### src/rtl/uart_pkg.sv
// Shared types and constants for the UART transmit path.
// The scheduler and the serializer both import this package so that the
// byte width, grant index width and bit timing stay in agreement.
package uart_pkg;

    // Scheduler state: waiting for a requester, or streaming one packet
    typedef enum logic {
        IDLE   = 1'b0,
        STREAM = 1'b1
    } sched_state_t;

    localparam int UART_BYTE_W  = 8;
    localparam int GRANT_ID_W   = 3;

    // 61.44 MHz / 115200 baud, rounded down; clock cycles per serial bit
    localparam int DELAY_FRAMES = 533;

endpackage

### src/rtl/uart_tx_scheduler_rr_pick.sv
// Combinational round-robin picker.
// Searches the request vector starting at the source after rr_ptr, wrapping
// around, and reports the first requesting source.
import uart_pkg::*;

module rr_pick #(
    parameter int NUM_REQ = 2
) (
    input  logic [NUM_REQ-1:0]    req,
    input  logic [GRANT_ID_W-1:0] rr_ptr,
    output logic                  found,
    output logic [GRANT_ID_W-1:0] index
);

    // Walk distances 1..NUM_REQ from rr_ptr; the first hit has priority
    always_comb begin
        found = 1'b0;
        index = '0;
        for (int k = 1; k <= NUM_REQ; k++) begin
            for (int j = 0; j < NUM_REQ; j++) begin
                if (!found && req[j] && (j == ((int'(rr_ptr) + k) % NUM_REQ))) begin
                    found = 1'b1;
                    index = GRANT_ID_W'(j);
                end
            end
        end
    end

endmodule

### src/rtl/uart_tx_scheduler.sv
// Packet-level round-robin scheduler sharing one UART byte transmitter
// among NUM_REQ message sources. A granted source keeps the transmitter
// until its last byte is taken or MAX_PKT_LEN bytes have gone through.
// Optional feature macro: UART_SCHED_TIMEOUT_EN releases a grant whose
// source has stalled for TIMEOUT_CYC cycles and pulses abort.
import uart_pkg::*;

module uart_tx_scheduler #(
    parameter int NUM_REQ     = 2,
    parameter int MAX_PKT_LEN = 16,
    parameter int TIMEOUT_CYC = 4096
) (
    input  logic                           clk,
    input  logic                           rst,
    input  logic [NUM_REQ-1:0]             req_valid,
    input  logic [UART_BYTE_W*NUM_REQ-1:0] req_data,
    input  logic [NUM_REQ-1:0]             req_last,
    output logic [NUM_REQ-1:0]             req_ready,
    output logic [UART_BYTE_W-1:0]         tx_data,
    output logic                           tx_valid,
    input  logic                           tx_ready,
    output logic [GRANT_ID_W-1:0]          grant_id,
    output logic                           busy,
    output logic                           pkt_trunc,
    output logic                           abort
);

    localparam int CNT_W = $clog2(MAX_PKT_LEN + 1);

    sched_state_t           state, state_nxt;
    logic [GRANT_ID_W-1:0]  grant_nxt;
    logic [GRANT_ID_W-1:0]  rr_ptr, rr_nxt;
    logic [CNT_W-1:0]       byte_cnt, cnt_nxt;
    logic                   trunc_nxt;

    logic                   pick_found;
    logic [GRANT_ID_W-1:0]  pick_idx;

    logic                   sel_valid;
    logic                   sel_last;
    logic [UART_BYTE_W-1:0] sel_data;
    logic                   xfer;
    logic                   stall_hit;

    rr_pick #(
        .NUM_REQ (NUM_REQ)
    ) u_rr_pick (
        .req    (req_valid),
        .rr_ptr (rr_ptr),
        .found  (pick_found),
        .index  (pick_idx)
    );

    // Select the granted source's byte, valid and last flag
    always_comb begin
        sel_valid = 1'b0;
        sel_last  = 1'b0;
        sel_data  = '0;
        for (int i = 0; i < NUM_REQ; i++) begin
            if (grant_id == GRANT_ID_W'(i)) begin
                sel_valid = req_valid[i];
                sel_last  = req_last[i];
                sel_data  = req_data[UART_BYTE_W*i +: UART_BYTE_W];
            end
        end
    end

    assign busy     = (state == STREAM);
    assign tx_valid = busy && sel_valid;
    assign tx_data  = busy ? sel_data : '0;
    assign xfer     = tx_valid && tx_ready;

    // Only the granted source sees the serializer's ready while streaming
    always_comb begin
        req_ready = '0;
        for (int i = 0; i < NUM_REQ; i++) begin
            if (busy && (grant_id == GRANT_ID_W'(i))) begin
                req_ready[i] = tx_ready;
            end
        end
    end

`ifdef UART_SCHED_TIMEOUT_EN
    localparam int STALL_W = $clog2(TIMEOUT_CYC + 1);

    logic [STALL_W-1:0] stall_cnt, stall_nxt;

    // The release fires on the TIMEOUT_CYC-th consecutive cycle without valid
    assign stall_hit = busy && !sel_valid && (stall_cnt == STALL_W'(TIMEOUT_CYC - 1));

    // Count stalled cycles of the granted source; any transfer or release clears it
    always_comb begin
        stall_nxt = stall_cnt;
        if (!busy || xfer || stall_hit) begin
            stall_nxt = '0;
        end else if (!sel_valid) begin
            stall_nxt = stall_cnt + STALL_W'(1);
        end
    end

    // Stall counter and the registered abort pulse
    always_ff @(posedge clk or posedge rst) begin
        if (rst) begin
            stall_cnt <= '0;
            abort     <= 1'b0;
        end else begin
            stall_cnt <= stall_nxt;
            abort     <= stall_hit;
        end
    end
`else
    logic unused_timeout_cfg;

    assign unused_timeout_cfg = |TIMEOUT_CYC;
    assign stall_hit          = 1'b0;
    assign abort              = 1'b0;
`endif

    // Arbitration in IDLE, packet tracking and release decisions in STREAM
    always_comb begin
        state_nxt = state;
        grant_nxt = grant_id;
        rr_nxt    = rr_ptr;
        cnt_nxt   = byte_cnt;
        trunc_nxt = 1'b0;
        case (state)
            IDLE: begin
                if (pick_found) begin
                    grant_nxt = pick_idx;
                    rr_nxt    = pick_idx;
                    cnt_nxt   = '0;
                    state_nxt = STREAM;
                end
            end
            STREAM: begin
                if (xfer) begin
                    cnt_nxt = byte_cnt + CNT_W'(1);
                    if (sel_last) begin
                        state_nxt = IDLE;
                    end else if (byte_cnt == CNT_W'(MAX_PKT_LEN - 1)) begin
                        state_nxt = IDLE;
                        trunc_nxt = 1'b1;
                    end
                end else if (stall_hit) begin
                    state_nxt = IDLE;
                end
            end
            default: begin
                state_nxt = IDLE;
            end
        endcase
    end

    // State and arbitration registers; pkt_trunc is a registered pulse
    always_ff @(posedge clk or posedge rst) begin
        if (rst) begin
            state     <= IDLE;
            grant_id  <= '0;
            rr_ptr    <= GRANT_ID_W'(NUM_REQ - 1);
            byte_cnt  <= '0;
            pkt_trunc <= 1'b0;
        end else begin
            state     <= state_nxt;
            grant_id  <= grant_nxt;
            rr_ptr    <= rr_nxt;
            byte_cnt  <= cnt_nxt;
            pkt_trunc <= trunc_nxt;
        end
    end

endmodule
### config.mk
export PLATFORM = ihp-sg13g2
export DESIGN_NAME = uart_tx_scheduler
export DESIGN_NICKNAME = d
export VERILOG_FILES = /design/src/rtl/uart_pkg.sv /design/src/rtl/uart_tx_scheduler_rr_pick.sv /design/src/rtl/uart_tx_scheduler.sv
export SDC_FILE = /design/constraint.sdc
export NUM_CORES = 1
export LEC_CHECK = 0
export BUFFER_PORTS_ARGS = -buffer_cell sg13g2_buf_2
export CAP_MARGIN = 20
export CORE_MARGIN = 20
export CORE_UTILIZATION = 30
export CTS_CLUSTER_DIAMETER = 100
export DETAILED_ROUTE_END_ITERATION = 10
export PLACE_DENSITY_LB_ADDON = 0.12
export SYNTH_ARGS = -nofsm -noshare
export SYNTH_HDL_FRONTEND = slang
export SYNTH_SLANG_ARGS = --single-unit
### constraint.sdc
create_clock -name clk -period 1 [get_ports clk]
set_clock_uncertainty 0.05 [all_clocks]
set_input_delay 0.15 -clock clk [delete_from_list [all_inputs] [get_ports clk]]
set_output_delay 0.15 -clock clk [all_outputs]
set_load 0.02 [all_outputs]
==> results.json, run 1 <==
{
  "fin_crit_sh_pct": 98.6,
  "clk_latency_ns": 0.15,
  "crit_top_cell": "buf_8",
  "dieArea_um2": 10500,
  "critPathKind": "register to output port",
  "netlist-cell-type-count": 24,
  "worst-path-buf-inv": 3,
  "synth_area_um2": 1170,
  "final_cells": 133,
  "total_power_mw": 2.00,
  "numPortBuffers": 36,
  "relSlewSlack_pct": 95.2,
  "drv_slew": 0,
  "post-place-ws_ns": 0.0627,
  "dpl.cell_count": 125,
  "synth_top_cell_by_area": "dfrbpq_1",
  "rsz0062_at_grt": "yes",
  "fanout_violations": 0,
  "dieHeight_um": 103,
  "yosysTopAreaCellShare_pct": 37.6,
  "ir_worst_vdd_mv": 8.16,
  "grt.overflow.total": 0,
  "cts.htree.levels": 1,
  "nets": 157,
  "max_stage_delay_ns": 0.23,
  "drive_gt1_share_pct": 42.9,
  "fmax_mhz": 1010,
  "final-setup-viol-count": 0,
  "r2r-start": "grant_id[0]",
  "drc": 0,
  "avgRoutedWirePerCell_um": 23.1,
  "slowest_stage": "dfrbpq_2",
  "max-cap-violations": 0,
  "synth.ff_latch_count": 9,
  "finalWeightedCongestion": 0.609,
  "grt_pass1_wl_um": 4670,
  "fin_crit_ns": 0.986,
  "p_leak_nw": 123,
  "hpwl_um": 2510,
  "cts_tree": "done",
  "first_pass_iters": 4,
  "numCtsBuffers": 3,
  "die_w_um": 103,
  "grt_usage_pct": 4.01,
  "io_pins": 40,
  "grt_pass1_vias": 759,
  "worst_hold_slack_ns": 0.137,
  "vias": 707,
  "ant_nets": 0,
  "drt_iter0_markers": 33,
  "grt_start_max_net_pins": 9,
  "antenna_found_initial": 0,
  "crit_path_start_kind": "register",
  "status": "completed",
  "core_um2": 3510,
  "synthTopCellsByArea": "dfrbpq_1 38%, nand2_1 11%, a21oi_1 7.0%, mux2_1 6.2%, and2_1 4.6%",
  "yosysSeqAreaShare_pct": 37.6,
  "arrival_ns": 0.79,
  "row_count": 15,
  "worst_pin_slew_ns": 0.120,
  "tap_cells": 0,
  "crit_required_ns": 0.80,
  "ys_warn_count": 1,
  "holdCritStartpoint": "req_valid[1]",
  "antennaDiodeCount": 0,
  "routed_via_density": 5.32,
  "fill_cells": 208,
  "setup_slack_ns": 0.0141,
  "hold_class": "primary input to register",
  "cts_root_buf": "buf_2",
  "path_max_fanout": 8,
  "finalHoldViolCount": 0,
  "postSynthCellCount": 85,
  "path_cells": "buf_8 -> buf_16 -> nand2_2 -> a21oi_2 -> buf_8",
  "startpoint": "grant_id[0]",
  "initial_utilization_pct": 33.4,
  "crit_path_end_kind": "output port",
  "cts.sinks": 9,
  "crit_family": "buffers and inverters",
  "avgSynthCellArea_um2": 13.8,
  "syn_to_final_growth_pct": 49.3,
  "wirelength_um": 3070,
  "clkTransAtPathRegs_ns": 0.05,
  "power.density_nw_per_um2": 1140,
  "clk_path_buf_depth": 2
}
## flip-flops by register name (all words and copies together) (netlist names)
name	count
byte_cnt	5
grant_id	1
rr_ptr	1
pkt_trunc	1
busy	1
## final timing paths
check | slack (ns) | depth (start not counted) | to
max in group asynchronous | 0.54 | 3 | byte_cnt[4]
max | 0.01 | 5 | tx_data[6]
max reg2reg | 0.05 | 4 | byte_cnt[2]
min in group asynchronous | 0.18 | 2 | grant_id[0]
min reg2reg | 0.26 | 2 | grant_id[0]
min | 0.14 | 3 | grant_id[0]
## final cells by class
| type | instances | area [um^2] | share of cell area (%) |
|---|---|---|---|
| inverters | 7 | 45.4 | 2.59 |
| clock buffers | 3 | 27.2 | 1.55 |
| multi-input cells | 62 | 655 | 37.4 |
| clock inverters | 1 | 5.44 | 0.311 |
| repair buffers | 48 | 553 | 31.6 |
| tie cells | 3 | 21.8 | 1.24 |
| flip-flops and latches | 9 | 445 | 25.4 |
## Yosys cell counts
cell and instances:
dfrbpq_1 9, tielo 1, mux2_2 1, nor2_1 2
a221oi_1 2, mux2_1 4, buf_8 1, and3_1 2
a21oi_1 9, or2_1 1, nand4_1 1, a21o_1 1
nand3_1 1, and4_1 3, nor3_1 2, or3_1 2
a22oi_1 3, buf_2 1, nor2b_1 2, nand2_1 18
o21ai_1 2, inv_1 7, and2_1 6, buf_1 4
## what timing repair did
item / 4_1_cts / 5_1_grt
pin swaps: 1 / 3
gates resized for setup: 14 / 11
endpoints found under the setup margin: 11 / 12
endpoints found under the hold margin: 0 / 0
hold buffers: 0 / 0
setup buffers: 2 / 2
## layer usage
metal	global-route usage [%]	routed length [um]	up-vias
Metal5	0	0	-
Metal3	7.35	1620	9
Metal1	-	-	388
Metal2	8.82	1410	310
Metal4	0	46	0
## cell usage in the layout (no fill, tap or decap), types with 2 or more instances in the layout
cell,instances
a21oi_1,6
a21oi_2,3
a221oi_1,2
a22oi_1,3
and2_1,5
and3_1,2
and4_1,3
buf_1,6
buf_2,37
buf_8,6
dfrbpq_1,7
dfrbpq_2,2
inv_1,6
mux2_1,4
nand2_1,15
nand2_2,3
nor2_1,2
nor2b_1,2
nor3_1,2
o21ai_1,2
or3_1,2
tielo,3
## metrics by stage
step	TNS (ns)	instance area (um^2)	util, %
after global routing	-0.194	1750	49.9
final	0	1750	49.9
after global placement	0	1520	43.2
after detailed placement	0	1520	43.2
after floorplan	0	1190	-
after CTS	0	1650	47.0
## where the power goes
part / total, mW / internal (mW) / switching (mW)
logic: 1.12 / 0.614 / 0.511
registers: 0.740 / 0.660 / 0.0793
clock network: 0.136 / 0.0625 / 0.0739
total: 2.00 / 1.34 / 0.664
## cell families after synthesis
| logic type | share of synthesized area, % |
|---|---|
| other cells | 0.618 |
| flops | 37.6 |
| buf+inv | 8.50 |
| mux | 7.88 |
| compound gates | 14.8 |
| simple gates | 30.6 |
## worst reg2reg max path, stage by stage, from the launching register on
cell	delay, ns
dfrbpq_2	0.23
mux2_2	0.21
buf_1	0.10
a221oi_1	0.14
or3_1	0.11
(Power assumes the default switching activity.)
==> inputs of run 2 (changes only) <==
Settings changed: CORE_AREA set to 20 20 83 86, CORE_MARGIN 20 to not set, CORE_UTILIZATION 30 to not set, DIE_AREA set to 0 0 103 106.
Clock period 1 ns to 1.15 ns, I/O delays scaled along.
==> run 2 against run 1 <==
  * Die area rose by 3.8%
  * Global-route usage rose by 0.20 points
  * Critical path depth did not move
  * Sequential share of layout area rose by 3.2 points
  * Clock power fell by 7%
  * Utilization fell by 8.8 points
  * Power fell by 26%
  * Setup slack improved by 0.090 ns
==> results.json, run 2 (synthesis gave the netlist of run 1 again) <==
{
  "drv_slew": 0,
  "ant_nets": 0,
  "crit_path_end_kind": "output port",
  "dpl.cell_count": 124,
  "crit_path_start_kind": "register",
  "grt_usage_pct": 4.21,
  "arrival_ns": 0.82,
  "cts_root_buf": "buf_2",
  "fin_crit_sh_pct": 90.9,
  "hpwl_um": 2480,
  "route.metal4.wl_um": 42,
  "ir_worst_vdd_mv": 3.26,
  "largest_register_ffs": 5,
  "relSlewSlack_pct": 90.6,
  "seqCellArea_um2": 443,
  "grt_start_max_net_pins": 9,
  "top_register": "byte_cnt",
  "critPathKind": "register to output port",
  "syn_to_final_growth_pct": 32.1,
  "cts_tree": "done",
  "fin_area_um2": 1550,
  "worst_hold_slack_ns": 0.151,
  "rsz0062_at_grt": "no",
  "routed_via_density": 5.44,
  "fin_crit_ns": 1.05,
  "power.density_nw_per_um2": 948,
  "antennaDiodeCount": 0,
  "tap_cells": 0,
  "cts.htree.levels": 1,
  "numCtsBuffers": 3,
  "status": "completed",
  "dieArea_um2": 10900,
  "fmax_mhz": 956,
  "clk_latency_ns": 0.16,
  "crit_required_ns": 0.93,
  "drc": 0,
  "multi_input_area_um2": 626,
  "r2r-start": "grant_id[0]",
  "io_pins": 40,
  "grt_pass1_wl_um": 4930,
  "avgRoutedWirePerCell_um": 23.3,
  "worst-path-buf-inv": 3,
  "placed_cell_area_um2": 1510,
  "clkTransAtPathRegs_ns": 0.06,
  "tns_ns": 0,
  "drive_gt1_share_pct": 35.2,
  "max_stage_delay_ns": 0.23,
  "final_cell_mix": "41 x buf_2, 18 x nand2_1, 9 x a21oi_1, 8 x dfrbpq_1, 7 x inv_1",
  "nets": 152,
  "p_leak_nw": 144,
  "grt_pass1_vias": 804,
  "final_cells": 128,
  "clk_path_buf_depth": 2,
  "drt_iter0_markers": 51,
  "dieHeight_um": 106,
  "worst_pin_slew_ns": 0.235,
  "vias": 696,
  "crit_family": "buffers and inverters",
  "final-setup-viol-count": 0,
  "finalHoldViolCount": 0,
  "antenna_found_initial": 0,
  "final_common_cell": "buf_2",
  "startpoint": "grant_id[0]",
  "row_count": 16,
  "path_cells": "inv_1 -> buf_4 -> nand2_1 -> a21oi_1 -> buf_2",
  "numPortBuffers": 36,
  "fanout_violations": 0,
  "routed-wl-metal3_um": 1640,
  "path_max_fanout": 8,
  "post-place-ws_ns": 0.181,
  "wirelength_um": 2980,
  "setup_slack_ns": 0.104,
  "hold_class": "primary input to register",
  "drt-metal2-wl_um": 1300,
  "fin_util_pct": 41.1,
  "slowest_stage": "dfrbpq_2",
  "fill_cells": 255,
  "core_um2": 3770,
  "total_power_mw": 1.47,
  "holdCritStartpoint": "req_valid[1]",
  "first_pass_iters": 4,
  "die_w_um": 103,
  "max-cap-violations": 0,
  "finalWeightedCongestion": 0.589,
  "initial_utilization_pct": 31.1,
  "cts.sinks": 9,
  "grt.overflow.total": 0
}
## run 2: layer usage
| metal | up-vias | share of wire, % | track usage (%) |
|---|---|---|---|
| Metal1 | 376 | - | - |
| Metal2 | 312 | 43 | 9.15 |
| Metal3 | 8 | 55 | 7.83 |
| Metal4 | 0 | 1.4 | 0 |
| Metal5 | - | 0 | 0 |
## run 2: repair_timing
item,4_1_cts,5_1_grt
resized for setup,1,4
setup buffers,0,0
hold buffers,0,0
setup endpoints to repair,8,9
## run 2: path summary, 6_finish.rpt
path                          endpoint  slack [ns]  cells past startpoint
min reg2reg                byte_cnt[3]        0.28                      2
min in group asynchronous    pkt_trunc        0.16                      2
max reg2reg                byte_cnt[1]        0.22                      4
max                         tx_data[7]        0.10                      5
max in group asynchronous  byte_cnt[1]        0.59                      3
min                        grant_id[0]        0.15                      3
## run 2: cell type report
type,count,area share [%]
repair buffers,43,25.0
inverters,7,2.57
multi-input cells,62,40.4
tie cells,3,1.40
clock buffers,3,1.75
flip-flops and latches,9,28.5
clock inverters,1,0.351
## run 2: worst reg2reg max path, stage by stage (launching register included)
cell and delay [ns]:
dfrbpq_2 0.23, mux2_2 0.23, buf_1 0.09, nand3_1 0.06, mux2_1 0.16
## run 2: report_power, final
part / switching (mW) / internal (mW) / total, mW
registers: 0.0769 / 0.572 / 0.649
clock network: 0.0721 / 0.0545 / 0.127
logic: 0.375 / 0.320 / 0.695
==> inputs of run 3 (changes only) <==
Settings changed: RECOVER_POWER set to 100.
==> run 3 against run 2 <==
  * Sequential share of layout area increased by 0.10 points
  * Count of clock-buffer cells in the layout unchanged
  * Largest cell class unchanged
  * Hold slack improved by 0.0022 ns
  * Final area decreased by 0.35%
  * Highest routed layer unchanged
  * Setup slack got worse by 0.019 ns
==> results.json, run 3 (synthesis gave the netlist of run 1 again) <==
{
  "status": "completed",
  "setup_slack_ns": 0.0850,
  "routed-wl-metal3_um": 1640,
  "finalWeightedCongestion": 0.589,
  "crit_required_ns": 0.93,
  "clk_path_buf_depth": 2,
  "tap_cells": 0,
  "grt_pass1_vias": 804,
  "final-setup-viol-count": 0,
  "max_stage_delay_ns": 0.24,
  "fin_crit_ns": 1.06,
  "grt_pass1_wl_um": 4930,
  "r2r-start": "grant_id[0]",
  "cts_root_buf": "buf_2",
  "numPortBuffers": 36,
  "routed_via_density": 5.46,
  "grt.overflow.total": 0,
  "worst_pin_slew_ns": 0.229,
  "cts_setup_buffers": 0,
  "antenna_found_initial": 0,
  "ir_worst_vdd_mv": 3.25,
  "syn_to_final_growth_pct": 31.7,
  "top_register": "byte_cnt",
  "slowest_stage": "mux2_1",
  "drc": 0,
  "clk_latency_ns": 0.16,
  "wirelength_um": 2980,
  "first_pass_iters": 4,
  "power.density_nw_per_um2": 948,
  "rsz0062_at_grt": "no",
  "path_max_fanout": 8,
  "antennaDiodeCount": 0,
  "fanout_violations": 0,
  "cts.htree.levels": 1,
  "die_w_um": 103,
  "cts_tree": "done",
  "dieArea_um2": 10900,
  "drt-metal2-wl_um": 1310,
  "ant_nets": 0,
  "cts.sinks": 9,
  "final_cell_mix": "39 x buf_2, 18 x nand2_1, 9 x a21oi_1, 8 x dfrbpq_1, 7 x inv_1",
  "initial_utilization_pct": 31.1,
  "max-cap-violations": 0,
  "largest_register_ffs": 5,
  "top_layer": "Metal4",
  "fin_crit_sh_pct": 92.6,
  "vias": 699,
  "hold_class": "primary input to register",
  "path_cells": "mux2_1 -> and2_1 -> buf_2",
  "critPathKind": "register to output port",
  "core_um2": 3770,
  "tns_ns": 0,
  "post-place-ws_ns": 0.181,
  "startpoint": "grant_id[0]",
  "crit_path_start_kind": "register",
  "final_common_cell": "buf_2",
  "drive_gt1_share_pct": 32.8,
  "holdCritStartpoint": "req_valid[1]",
  "crit_path_end_kind": "output port",
  "io_pins": 40,
  "grt_usage_pct": 4.21,
  "clkTransAtPathRegs_ns": 0.06,
  "drv_slew": 0,
  "nets": 152,
  "hpwl_um": 2480,
  "arrival_ns": 0.84,
  "numCtsBuffers": 3,
  "grt_start_max_net_pins": 9,
  "fmax_mhz": 939,
  "p_leak_nw": 144,
  "dieHeight_um": 106,
  "avgRoutedWirePerCell_um": 23.3,
  "finalHoldViolCount": 0,
  "route.metal4.wl_um": 34,
  "relSlewSlack_pct": 90.9,
  "row_count": 16,
  "drt_iter0_markers": 56
}
-- run 3: report_power, final --
part / internal, mW / switching [mW]
Combinational: 0.315 / 0.375
Sequential: 0.572 / 0.0764
Clock: 0.0545 / 0.0722
Total: 0.942 / 0.524
-- run 3: final cells by class --
type	instances	area, um^2
multi-input cells	62	624
clock inverters	1	5.44
clock buffers	3	27.2
repair buffers	43	385
flip-flops and latches	9	443
tie cells	3	21.8
inverters	7	39.9
fillers	257	2230
-- run 3: critical path, delay by kind of cell (launching register included) --
family                 cells  cell delay (ns)
buffers and inverters      1             0.10
DFF                        1             0.23
muxes                      1             0.24
and+or+nand+nor            1             0.11
-- run 3: repair_timing --
action / 4_1_cts / 5_1_grt
hold buffers: 0 / 0
gates cloned: 0 / 0
hold endpoints to repair: 0 / 0
setup endpoints to repair: 8 / 9
resized for setup: 1 / 4
-- run 3: through the flow --
step | hold slack, ns | total power, mW | utilization, % | instance area [um^2] | cells
floorplan | 0.222 | 1.09 | - | 1190 | 87
global placement | 0.261 | 1.33 | 39.9 | 1510 | 124
detailed placement | 0.256 | 1.33 | 39.9 | 1510 | 124
CTS | 0.151 | 1.46 | 40.8 | 1540 | 128
global route | 0.151 | 1.58 | 41.0 | 1550 | 128
finish | 0.154 | 1.47 | 41.0 | 1550 | 128
-- run 3: worst paths after layout --
path	to	slack [ns]	cells past startpoint
setup / recovery	tx_valid	0.09	3
hold / removal	grant_id[0]	0.15	3
setup reg to reg	byte_cnt[1]	0.18	4
hold reg to reg	grant_id[0]	0.27	2
max in group asynchronous	byte_cnt[1]	0.59	3
min in group asynchronous	pkt_trunc	0.16	2
-- run 3: routing by layer --
layer,vias up,global-route usage [%]
Metal1,376,-
Metal2,317,9.15
Metal3,6,7.83
Metal4,0,0
Metal5,-,0
